===== config.mk =====
export PLATFORM = ihp-sg13g2
export DESIGN_NAME = pwm_duty_decoder
export DESIGN_NICKNAME = d
export VERILOG_FILES = /design/src/rtl/pwm_duty_decoder.sv
export SDC_FILE = /design/constraint.sdc
export NUM_CORES = 1
export LEC_CHECK = 0
export BUFFER_PORTS_ARGS = -buffer_cell sg13g2_buf_2
export CAP_MARGIN = 10
export CORE_UTILIZATION = 25
export CTS_BUF_LIST = sg13g2_buf_16
export CTS_CLUSTER_SIZE = 7
export DETAILED_ROUTE_END_ITERATION = 8
export SLEW_MARGIN = 25
export SYNTH_ARGS = -nofsm -noshare
export SYNTH_HDL_FRONTEND = slang
export SYNTH_SLANG_ARGS = --single-unit
export TNS_END_PERCENT = 5

===== constraint.sdc =====
create_clock -name clock -period 1.4 [get_ports clock]
set_input_delay 0.14 -clock clock [delete_from_list [all_inputs] [get_ports clock]]
set_output_delay 0.14 -clock clock [all_outputs]
set_load 0.005 [all_outputs]

===== src/rtl/pwm_duty_decoder.sv =====
// ============================================================================
// Module      : pwm_duty_decoder
// Description : Measures an asynchronous PWM waveform and recovers its duty
//               cycle as a 0..99 step value. Periods outside the accepted
//               window raise period_err; a missing rising edge marks the
//               input stale.
// Revision    : 1.0 - initial release
// ============================================================================
`default_nettype none

module pwm_duty_decoder #(
  parameter int SYNC_STAGES    = 2,
  parameter int STEP_CYCLES    = 20000,
  parameter int MIN_PERIOD     = 1800000,
  parameter int MAX_PERIOD     = 2200000,
  parameter int TIMEOUT_CYCLES = 4000000
) (
  input  logic       clock,
  input  logic       reset,
  input  logic       pwm_in,
  output logic [6:0] duty,
  output logic       duty_valid,
  output logic       period_err,
  output logic       stale
);

  // A single-flop synchronizer is never acceptable, so smaller values are
  // raised to two.
  localparam int c_SYNC_N = (SYNC_STAGES < 2) ? 2 : SYNC_STAGES;
  localparam int c_PER_W  = $clog2(TIMEOUT_CYCLES + 1);
  localparam int c_STEP_W = (STEP_CYCLES > 1) ? $clog2(STEP_CYCLES) : 1;

  localparam logic [c_PER_W-1:0]  c_TIMEOUT   = c_PER_W'(TIMEOUT_CYCLES);
  localparam logic [c_PER_W-1:0]  c_MIN_PER   = c_PER_W'(MIN_PERIOD);
  localparam logic [c_PER_W-1:0]  c_MAX_PER   = c_PER_W'(MAX_PERIOD);
  localparam logic [c_PER_W-1:0]  c_PER_ONE   = c_PER_W'(1);
  localparam logic [c_STEP_W-1:0] c_STEP_LAST = c_STEP_W'(STEP_CYCLES - 1);
  localparam logic [6:0]          c_DUTY_MAX  = 7'd99;

  localparam logic [1:0] c_IDLE = 2'd0;
  localparam logic [1:0] c_HIGH = 2'd1;
  localparam logic [1:0] c_LOW  = 2'd2;

  logic [c_SYNC_N-1:0] r_sync;
  logic                r_prev;
  logic                r_rise;
  logic                r_fall;
  logic                w_rise_raw;
  logic                w_fall_raw;

  logic [1:0]          r_state;
  logic [c_PER_W-1:0]  r_per_cnt;
  logic [c_STEP_W-1:0] r_step_cnt;
  logic [6:0]          r_hi_steps;

  logic [c_PER_W-1:0]  w_per_next;
  logic                w_timeout;
  logic                w_in_range;

  assign w_rise_raw = r_sync[c_SYNC_N-1] & ~r_prev;
  assign w_fall_raw = ~r_sync[c_SYNC_N-1] & r_prev;

  // Period counter saturates so it can never wrap back into the valid window.
  assign w_per_next = (r_per_cnt == c_TIMEOUT) ? r_per_cnt : r_per_cnt + c_PER_ONE;
  assign w_timeout  = (r_per_cnt == c_TIMEOUT);
  assign w_in_range = (r_per_cnt >= c_MIN_PER) && (r_per_cnt <= c_MAX_PER);

  // Synchronize pwm_in and register the edge strobes the FSM consumes.
  always_ff @(posedge clock or negedge reset) begin
    if (!reset) begin
      r_sync <= '0;
      r_prev <= 1'b0;
      r_rise <= 1'b0;
      r_fall <= 1'b0;
    end else begin
      r_sync <= {r_sync[c_SYNC_N-2:0], pwm_in};
      r_prev <= r_sync[c_SYNC_N-1];
      r_rise <= w_rise_raw;
      r_fall <= w_fall_raw;
    end
  end

  // Measurement FSM: counts the period and high-time steps, publishes on the
  // rising edge that closes each period.
  always_ff @(posedge clock or negedge reset) begin
    if (!reset) begin
      r_state    <= c_IDLE;
      r_per_cnt  <= '0;
      r_step_cnt <= '0;
      r_hi_steps <= '0;
      duty       <= '0;
      duty_valid <= 1'b0;
      period_err <= 1'b0;
      stale      <= 1'b1;
    end else begin
      duty_valid <= 1'b0;
      period_err <= 1'b0;
      r_per_cnt  <= w_per_next;

      case (r_state)
        c_IDLE: begin
          if (r_rise) begin
            r_per_cnt  <= c_PER_ONE;
            r_step_cnt <= '0;
            r_hi_steps <= '0;
            r_state    <= c_HIGH;
          end
        end

        c_HIGH: begin
          if (w_timeout) begin
            // Constant-high input: keep the last duty, flag stale.
            stale   <= 1'b1;
            r_state <= c_IDLE;
          end else begin
            // The falling-edge cycle still counts as a high cycle.
            if (r_step_cnt == c_STEP_LAST) begin
              r_step_cnt <= '0;
              if (r_hi_steps != c_DUTY_MAX) begin
                r_hi_steps <= r_hi_steps + 7'd1;
              end
            end else begin
              r_step_cnt <= r_step_cnt + 1'b1;
            end
            if (r_fall) begin
              r_state <= c_LOW;
            end
          end
        end

        c_LOW: begin
          // A rise coinciding with the timeout is deliberately dropped.
          if (w_timeout) begin
            stale   <= 1'b1;
            r_state <= c_IDLE;
          end else if (r_rise) begin
            if (w_in_range) begin
              duty       <= r_hi_steps;
              duty_valid <= 1'b1;
              stale      <= 1'b0;
            end else begin
              period_err <= 1'b1;
            end
            // The closing edge also opens the next period.
            r_per_cnt  <= c_PER_ONE;
            r_step_cnt <= '0;
            r_hi_steps <= '0;
            r_state    <= c_HIGH;
          end
        end

        default: begin
          r_state <= c_IDLE;
        end
      endcase
    end
  end

endmodule

`default_nettype wire


### Word level (Yosys, flattened, before mapping)

Index checks and enable logic that the tools add are counted.

* reduce and logical (&&, ||, !) cells: 8
* muxes and demuxes: 33
* eq/ne operators: 13
* add/subtract/negate cells: 3
* bitwise logic cells: 5
* magnitude comparators: 2

Operators by type and width (number)
* 22-bit two-way mux: 3
* 15-bit two-way mux: 4
* 15-bit case mux with 3 select lines: 1
* 22-bit case mux with 2 select lines: 1
* 7-bit two-way mux: 5
* 22-bit by 1-bit adder with 22-bit output, second input constant: 1
* 22-bit == test, second input constant: 1
* 22-bit by 21-bit greater-or-equal comparator with 1-bit output, second input constant: 1
* 22-bit less-or-equal comparator, second input constant: 1
* 7-bit case mux with 3 select lines: 1
* 15-bit by 1-bit adder with 15-bit output, second input constant: 1
* 15-bit == test, second input constant: 1
* 1-bit two-way mux: 12
* 2-bit inequality test, second input constant: 5
* 3-bit inequality test, second input constant: 3
* 2-bit two-way mux: 4
* 4-bit AND reduction: 2
* 7-bit by 1-bit adder with 7-bit output, second input constant: 1
* 7-bit inequality test, second input constant: 1
* 2-bit case mux with 3 select lines: 1
* 5-bit AND reduction: 1
* 1-bit NOT: 3
* 3-bit AND reduction: 1
* 3-bit nonzero test: 1
* other kinds (7): 8

* output and inout bits: 10
* bits in registers: 61
* input port bits: 3
* logic and storage cells: 76

### Longest topological paths before layout

Gate-level depths: netlist of run 1.

* depth in word-level cells: 6
* gate-level depth with buffers: 9
* depth with buffers taken out: 6

### Worst setup path before layout of run 1

OpenSTA, ideal clock, no wires.

* path kind: flip-flop to flip-flop
* from: register r_per_cnt[12]
* to: register r_step_cnt[9]
* path buffers: 3
* stages on the path, launching flop included: 10
* period minus slack after synthesis: 1.395 ns
* path slack: 0.005 ns
* arrival: 1.277 ns
* data required time: 1.282 ns
* path through: dfrbpq_1 nor3_2 nand4_1 or4_1 buf_4 a22oi_1 buf_8 buf_16 o21ai_1 and3_1

* cells in the longest elaborated chain, start to end: 3
* elaborated cells on any way between the ends: 4

RTL lines
* from (decl): RTL line 52 `logic [c_PER_W-1:0] r_per_cnt;`
* from (signal assigned): RTL line 98 `r_per_cnt <= w_per_next;`
* from (signal assigned): RTL line 103 `r_per_cnt <= c_PER_ONE;`
* from (signal assigned): RTL line 145 `r_per_cnt <= c_PER_ONE;`
* 22-bit == test (*): RTL line 65 `assign w_timeout = (r_per_cnt == c_TIMEOUT);`
* 2-bit inequality test (no line)
* 3-bit AND reduction (no line) (*)
* to (signal assigned): RTL line 123 `r_step_cnt <= r_step_cnt + 1'b1;`
* to (decl): RTL line 53 `logic [c_STEP_W-1:0] r_step_cnt;`

Every way passes the cells marked *; elsewhere a longest branch is shown, timed or not.
A chain may end at the register's enable or synchronous reset.

### Worst setup path after layout of run 1

* from: register r_per_cnt[21]
* to: register r_hi_steps[6]

* cells in the longest elaborated chain, start to end: 3
* elaborated cells on any way between the ends: 4

RTL lines
* 22-bit == test (*): RTL line 65
* 2-bit inequality test (no line)
* 5-bit AND reduction (no line) (*)
* to (signal assigned): RTL line 120 `r_hi_steps <= r_hi_steps + 7'd1;`
* to (decl): RTL line 54 `logic [6:0] r_hi_steps;`

Marked as above.

==> results.md, run 1 <==
- Relative slew slack: 89.0%
- Vias: 2522
- Final Worst Setup Slack: -0.00388 ns
- Die height: 184 um
- Fin crit period: 1.40 ns
- Final Cell Area: 7000 um2
- Internal power: 0.00459 W
- Post-synthesis sequential area ratio: 53.8%
- TritonCTS clock tree: done
- Top cells by count, synth: dfrbpq_1 (61), nor2_1 (43), o21ai_1 (21), xnor2_1 (21), nand2_1 (17)
- Sequential Area: 3000 um2
- Main synth FF type: dfrbpq_1
- Share of post-route cells with drive strength above 1: 16.1%
- Count leader, synth: dfrbpq_1
- Largest net degree at the start of global routing: 17
- Peak fanout along the critical path: 3
- Max Fclk: 0.712 GHz
- Gp weighted congestion: 0.441
- Die width: 184 um
- Comb power frac: 9.9%
- WL/cell: 23.6 um
- Synth Net Count: 315
- N_taps: 0
- Hold Path Origin: pwm_in
- Max clock buf depth: 2
- Worst setup SP type: flip-flop
- Gr usage total: 3.95%
- Final Setup Violations: 1
- Critical path startpoint: r_per_cnt[21]$_DFF_PN0_
- Drt drc: 0
- Setup Crit Path Kind: flip-flop to flip-flop
- RSZ-0062 raised after global routing: true
- Vias per cell: 6.24
- Total Wirelength: 9540 um
- Syn avg cell area: 17.8 um2
- Synth Register Bits: 61
- Min-Delay Path Class: primary input to flip-flop
- Synth-to-Final Area Change: 25.9%
- Max-fanout violation count: 1
- Gr ovfl total: 0
- Post-detail-place hpwl: 6860 um
- R2r setup slk: -0.004 ns
- Cell area after synthesis: 5560 um2
- Synth Warn #: 1
- CTS Sinks: 61
- Pwr per Cell Area: 808 nW/um2
- Core ar.: 21900 um2
- Critical path capture point type: flip-flop
- Final Hold Vio Count: 0
- Non-filler cells, final: 404
- Worst-Skew Late Latency: 0.21 ns
- Peak VDD IR: 8840 uV
- Reg clk slew, reported paths: 0.02 ns
- Worst-Margin Slew: 0.275 ns
- Worst Path Arrival: 1.49 ns
- Area of the multi-input gates: 2400 um2
- Synth area leaders: dfrbpq_1 (54%), nor2_1 (5.6%), xnor2_1 (5.5%), o21ai_1 (3.4%), xor2_1 (2.9%)
- Vias in the first global route: 2581
- 1st-iter DRT viols: 101
- Clock Skew: 0.00456 ns
- Req. time, crit path: 1.49 ns
- Psw: 0.00107 W
- First-pass GRT wire length: 15500 um
- Post-synth top area share: 53.8%
- Failing checks: max-fanout violations, negative setup slack
- Seq pwr share: 47.7%
- Initial antenna violation count: 0
- H-tree level count: 4
- Filler Cell Count: 1412
- Max-slew violations: 0
- Post-synth cell types: 33
- Top Ports: 13
- Initial Utilization: 25.3%
- Final nets: 406
- Leakage power: 978 nW
- Status: finished with violations
- FP Rows: 39
- Fin crit share: 100%
- Die ar.: 33900 um2
- Max cap viols: 0
- Antenna diode count: 0
- Final core utilization: 31.9%
- Num CTS Buffers: 17
- Switching share of power: 18.9%
- Port Buf Inserts: 12
- Top cell type by total area after synthesis: dfrbpq_1
- Placed insts: 373
- DRT antenna net count: 0
- Clock root buffer: buf_16
- Worst r2r src: r_per_cnt[21]$_DFF_PN0_
- Cells after synthesis: 312
- DRT Pass-1 Iters: 4
- Placed Instance Area: 6020 um2
- Power share of the clock group: 42.4%
## cells in the final DEF, fill, tap and decap left out, types with 5 or more instances in the layout
cell type and n:
a21oi_1 10, buf_16 17, xor2_1 11, nor2_2 6
dfrbpq_1 57, nor4_2 5, nor3_1 16, or3_1 5
mux2_1 7, nor2_1 38, nand2_1 16, xnor2_1 21
inv_1 18, buf_1 57, nand4_1 12, nand3_1 14
o21ai_1 21, and4_1 5, buf_2 20
## path summary, 6_finish.rpt
kind / endpoint / depth (start not counted)
max: r_hi_steps[6]$_DFFE_PN0P_ / 8
min: r_sync[0]$_DFF_PN0_ / 1
max reg2reg: r_hi_steps[6]$_DFFE_PN0P_ / 8
min reg2reg: r_sync[1]$_DFF_PN0_ / 0
max in group asynchronous: r_per_cnt[6]$_DFF_PN0_ / 3
min in group asynchronous: r_per_cnt[18]$_DFF_PN0_ / 1
## power by group through the flow
stage	clock network [W]	logic (W)	registers, W
after global routing	0.00250	0.000625	0.00271
after CTS	0.00243	0.000521	0.00269
after floorplan	0	0.000355	0.00270
final	0.00240	0.000560	0.00270
after global placement	0	0.000493	0.00270
after detailed placement	0	0.000506	0.00270
## critical path, stage by stage (launching register included)
cell and delay [ns]:
dfrbpq_2 0.19, nor2b_2 0.12, nand4_1 0.20, or4_1 0.27
a22oi_1 0.13, buf_2 0.13, buf_1 0.09, or4_1 0.09
nand3_1 0.07
## state kept, by name (all words and copies together), names as in the netlist
signal / cells
r_fall: 1
r_prev: 1
r_step_cnt: 15
duty: 7
r_rise: 1
duty_valid: 1
r_sync: 2
r_hi_steps: 7
r_state: 2
r_per_cnt: 22
period_err: 1
stale: 1
## stage by stage
step | worst slack [ns] | TNS, ns | total power [W] | hold slack [ns]
after global routing | -0.0886 | -1.22 | 0.00584 | 0.00566
after global placement | 0.00817 | 0 | 0.00319 | 0.187
after detailed placement | -0.0574 | -0.414 | 0.00321 | 0.184
after floorplan | 0.00537 | 0 | 0.00305 | 0.172
after CTS | 0.00484 | 0 | 0.00564 | 0.0202
final | -0.00388 | -0.00388 | 0.00566 | 0.0248
## per-layer routing
layer / part of all wire (%) / global-route usage (%) / vias up / routed length, um
Metal5: 0 / 0 / - / 0
Metal1: - / - / 1324 / -
Metal4: 3.1 / 0 / 0 / 293
Metal2: 55 / 10.1 / 1153 / 5200
Metal3: 42 / 6.12 / 45 / 4050
## area by class of cell
cell class,instances,share of cell area (%)
Sequential cell,61,42.8
Multi-Input combinational cell,224,34.3
Clock buffer,17,11.0
Timing Repair Buffer,84,10.5
Inverter,15,1.17
Clock inverter,3,0.233
## logic make-up (layout without fill, tap and decap cells)
| kind of cell | Yosys count | in the layout | share of synthesized area [%] |
|---|---|---|---|
| simple gates | 146 | 146 | 24.6 |
| buf+inv | 27 | 119 | 4.21 |
| xor+xnor | 32 | 32 | 8.36 |
| flops | 61 | 61 | 53.8 |
| compound gates | 39 | 39 | 6.75 |
| mux | 7 | 7 | 2.28 |
## repair_timing
item                                   in CTS  in global routing
pin swaps                                   4                 20
cloned                                      0                  0
hold buffers                                0                  0
resized for setup                           4                 20
endpoints found under the hold margin       0                  0
setup buffers                               1                 10
setup endpoints to repair                  16                 36
Power figures use the tool's default switching activity.
==> inputs of run 2 (changes only) <==
- CELL_PAD_IN_SITES_DETAIL_PLACEMENT: default -> 0
- CELL_PAD_IN_SITES_GLOBAL_PLACEMENT: default -> 1
- PLACE_DENSITY_LB_ADDON: default -> 0.1
- REMOVE_ABC_BUFFERS: default -> 1
==> run 2 against run 1 <==
Compared with the run above:
- the run ends with max-fanout violations unresolved
- die area stayed put
- clock skew is 0.00067 ns higher
- sequential power hardly changed
- first-iteration DRC count is 52% lower
- global-route usage is 0.40 points higher
- combinational power is 5.0% higher
- setup slack better by 0.034 ns
- critical path type unchanged
- highest routed layer unchanged
==> results.md, run 2 (same netlist as run 1, synthesis figures left out) <==
- Status: finished with violations
- Failing checks: max-fanout violations
- Worst path buffer plus inverter count: 1
- Largest stage delay, worst path: 0.28 ns
- Final Setup Violations: 0
- Final Worst Setup Slack: 0.0303 ns
- Top delay family on crit path: simple AND/OR/NAND/NOR gates
- Filler Cell Count: 1434
- Setup Crit Path Kind: flip-flop to flip-flop
- DRT antenna net count: 0
- Internal power: 0.00460 W
- Initial antenna violation count: 0
- Fin crit share: 97.8%
- Leakage power: 970 nW
- Largest net degree at the start of global routing: 17
- Final Hold Vio Count: 0
- Most frequent cells in the layout: dfrbpq_1 (60), buf_1 (58), nor2_1 (40), buf_2 (22)
- Hold Path Stages: 1
- Clock root buffer: buf_16
- Drt drc: 0
- Worst Path Arrival: 1.46 ns
- Worst-Skew Late Latency: 0.21 ns
- Pre-CTS setup slack: -0.0386 ns
- DRT Pass-1 Iters: 4
- Max-fanout violation count: 1
- Clock Skew: 0.00523 ns
- Max cap viols: 0
- Die ar.: 33900 um2
- Gr ovfl total: 0
- Worst setup SP type: flip-flop
- Post-CTS Hold Buffers: 0
- Biggest regs: r_per_cnt x22, r_step_cnt x15
- TNS Setup: 0 ns
- Comb power frac: 10.4%
- Req. time, crit path: 1.49 ns
- Worst-Margin Slew: 0.310 ns
- Fin crit period: 1.37 ns
- Power share of the clock group: 42.4%
- First-pass GRT wire length: 16400 um
- 1st-iter DRT viols: 48
- Worst path cell trace: nor2b_1 > nand4_1 > or4_1 > a22oi_1 > buf_8 > or2_1 > and3_1
- WP depth: 7
- Largest register FFs: 22
- Port Buf Inserts: 12
- Final core utilization: 32.1%
- Core ar.: 21900 um2
- Reg clk slew, reported paths: 0.02 ns
- Tot Pwr: 0.00566 W
- Share of post-route cells with drive strength above 1: 14.9%
- Vias in the first global route: 2647
- Area of the multi-input gates: 2360 um2
- Total Wirelength: 9930 um
- Vias per cell: 5.88
- Antenna diode count: 0
- CTS Sinks: 61
- Peak fanout along the critical path: 7
- Synth-to-Final Area Change: 26.5%
- Max-slew violations: 0
- Gr usage total: 4.35%
- Post-detail-place hpwl: 7510 um
- Relative slew slack: 87.6%
- Min-Delay Path Class: primary input to flip-flop
- Psw: 0.00107 W
- Most common cell after layout, fill and taps aside: dfrbpq_1
- TritonCTS clock tree: done
- Die width: 184 um
- Worst reg2reg path depth: 7
- Final nets: 412
- Pwr per Cell Area: 805 nW/um2
- Max Fclk: 0.730 GHz
- RSZ-0062 raised after global routing: true
- Num CTS Buffers: 17
- Top Ports: 13
- FP Rows: 39
- Seq pwr share: 47.2%
- H-tree level count: 4
- Sequential Area: 2990 um2
- Initial Utilization: 25.3%
- Gp weighted congestion: 0.441
- Die height: 184 um
- N_taps: 0
- WL/cell: 24.2 um
- Peak VDD IR: 27500 uV
- Critical path's slowest cell: or4_1
- Switching share of power: 18.8%
- Vias: 2410
- Max clock buf depth: 2
- Critical path capture point type: flip-flop
- Top register by number of flip-flops: r_per_cnt
==> run 2: cell count changes in the layout (fill, tap and decap cells not counted), moves of 2 or more <==
cell | before | now
dfrbpq_1 | 57 | 60
dfrbpq_2 | 4 | 1
buf_2 | 20 | 22
buf_4 | 3 | 5
nor2_1 | 38 | 40
nor2_2 | 6 | 4
nor4_1 | 3 | 5
nor4_2 | 5 | 3
==> run 2: area by class of cell <==
cell class / count / area share (%)
multi-input cells: 224 / 33.6
clock inverters: 3 / 0.232
flip-flops and latches: 61 / 42.5
inverters: 15 / 1.16
clock buffers: 17 / 11.0
repair buffers: 90 / 11.5
==> run 2: per-stage QoR <==
step | instance area (um2) | cells | hold slack (ns)
global route | 7030 | 410 | 0.00734
global placement | 6150 | 384 | 0.186
finish | 7030 | 410 | 0.0212
floorplan | 5410 | 300 | 0.172
detailed placement | 6150 | 384 | 0.184
CTS | 6960 | 407 | 0.00158
==> run 2: what timing repair did <==
action / 4_1_cts / 5_1_grt
resized for setup: 1 / 9
setup buffers: 3 / 3
pin swaps: 4 / 14
setup endpoints to repair: 15 / 35
endpoints found under the hold margin: 0 / 0
==> run 2: routing by layer <==
metal   global-route usage, %  wire (um)
Metal3                   7.64       4770
Metal4                      0         18
Metal5                      0          0
Metal2                   9.95       5150
==> run 2: final timing paths <==
check	endpoint	slack, ns	from
worst max-delay path	r_step_cnt[9]$_DFFE_PN0P_	0.03	r_state[1]$_DFFE_PN0P_
worst min-delay path	r_sync[0]$_DFF_PN0_	0.02	pwm_in
worst max register to register	r_step_cnt[9]$_DFFE_PN0P_	0.03	r_state[1]$_DFFE_PN0P_
worst min register to register	r_sync[1]$_DFF_PN0_	0.19	r_sync[0]$_DFF_PN0_
max in group asynchronous	r_fall$_DFF_PN0_	0.77	reset
min in group asynchronous	r_step_cnt[3]$_DFFE_PN0P_	0.15	reset
==> run 2: power groups by stage <==
stage | sequential, W | combinational, W | clock, W
after global placement | 0.00269 | 0.000587 | 0
final | 0.00267 | 0.000588 | 0.00240
after CTS | 0.00267 | 0.000584 | 0.00245
after global routing | 0.00269 | 0.000665 | 0.00252
after detailed placement | 0.00269 | 0.000581 | 0
after floorplan | 0.00270 | 0.000270 | 0
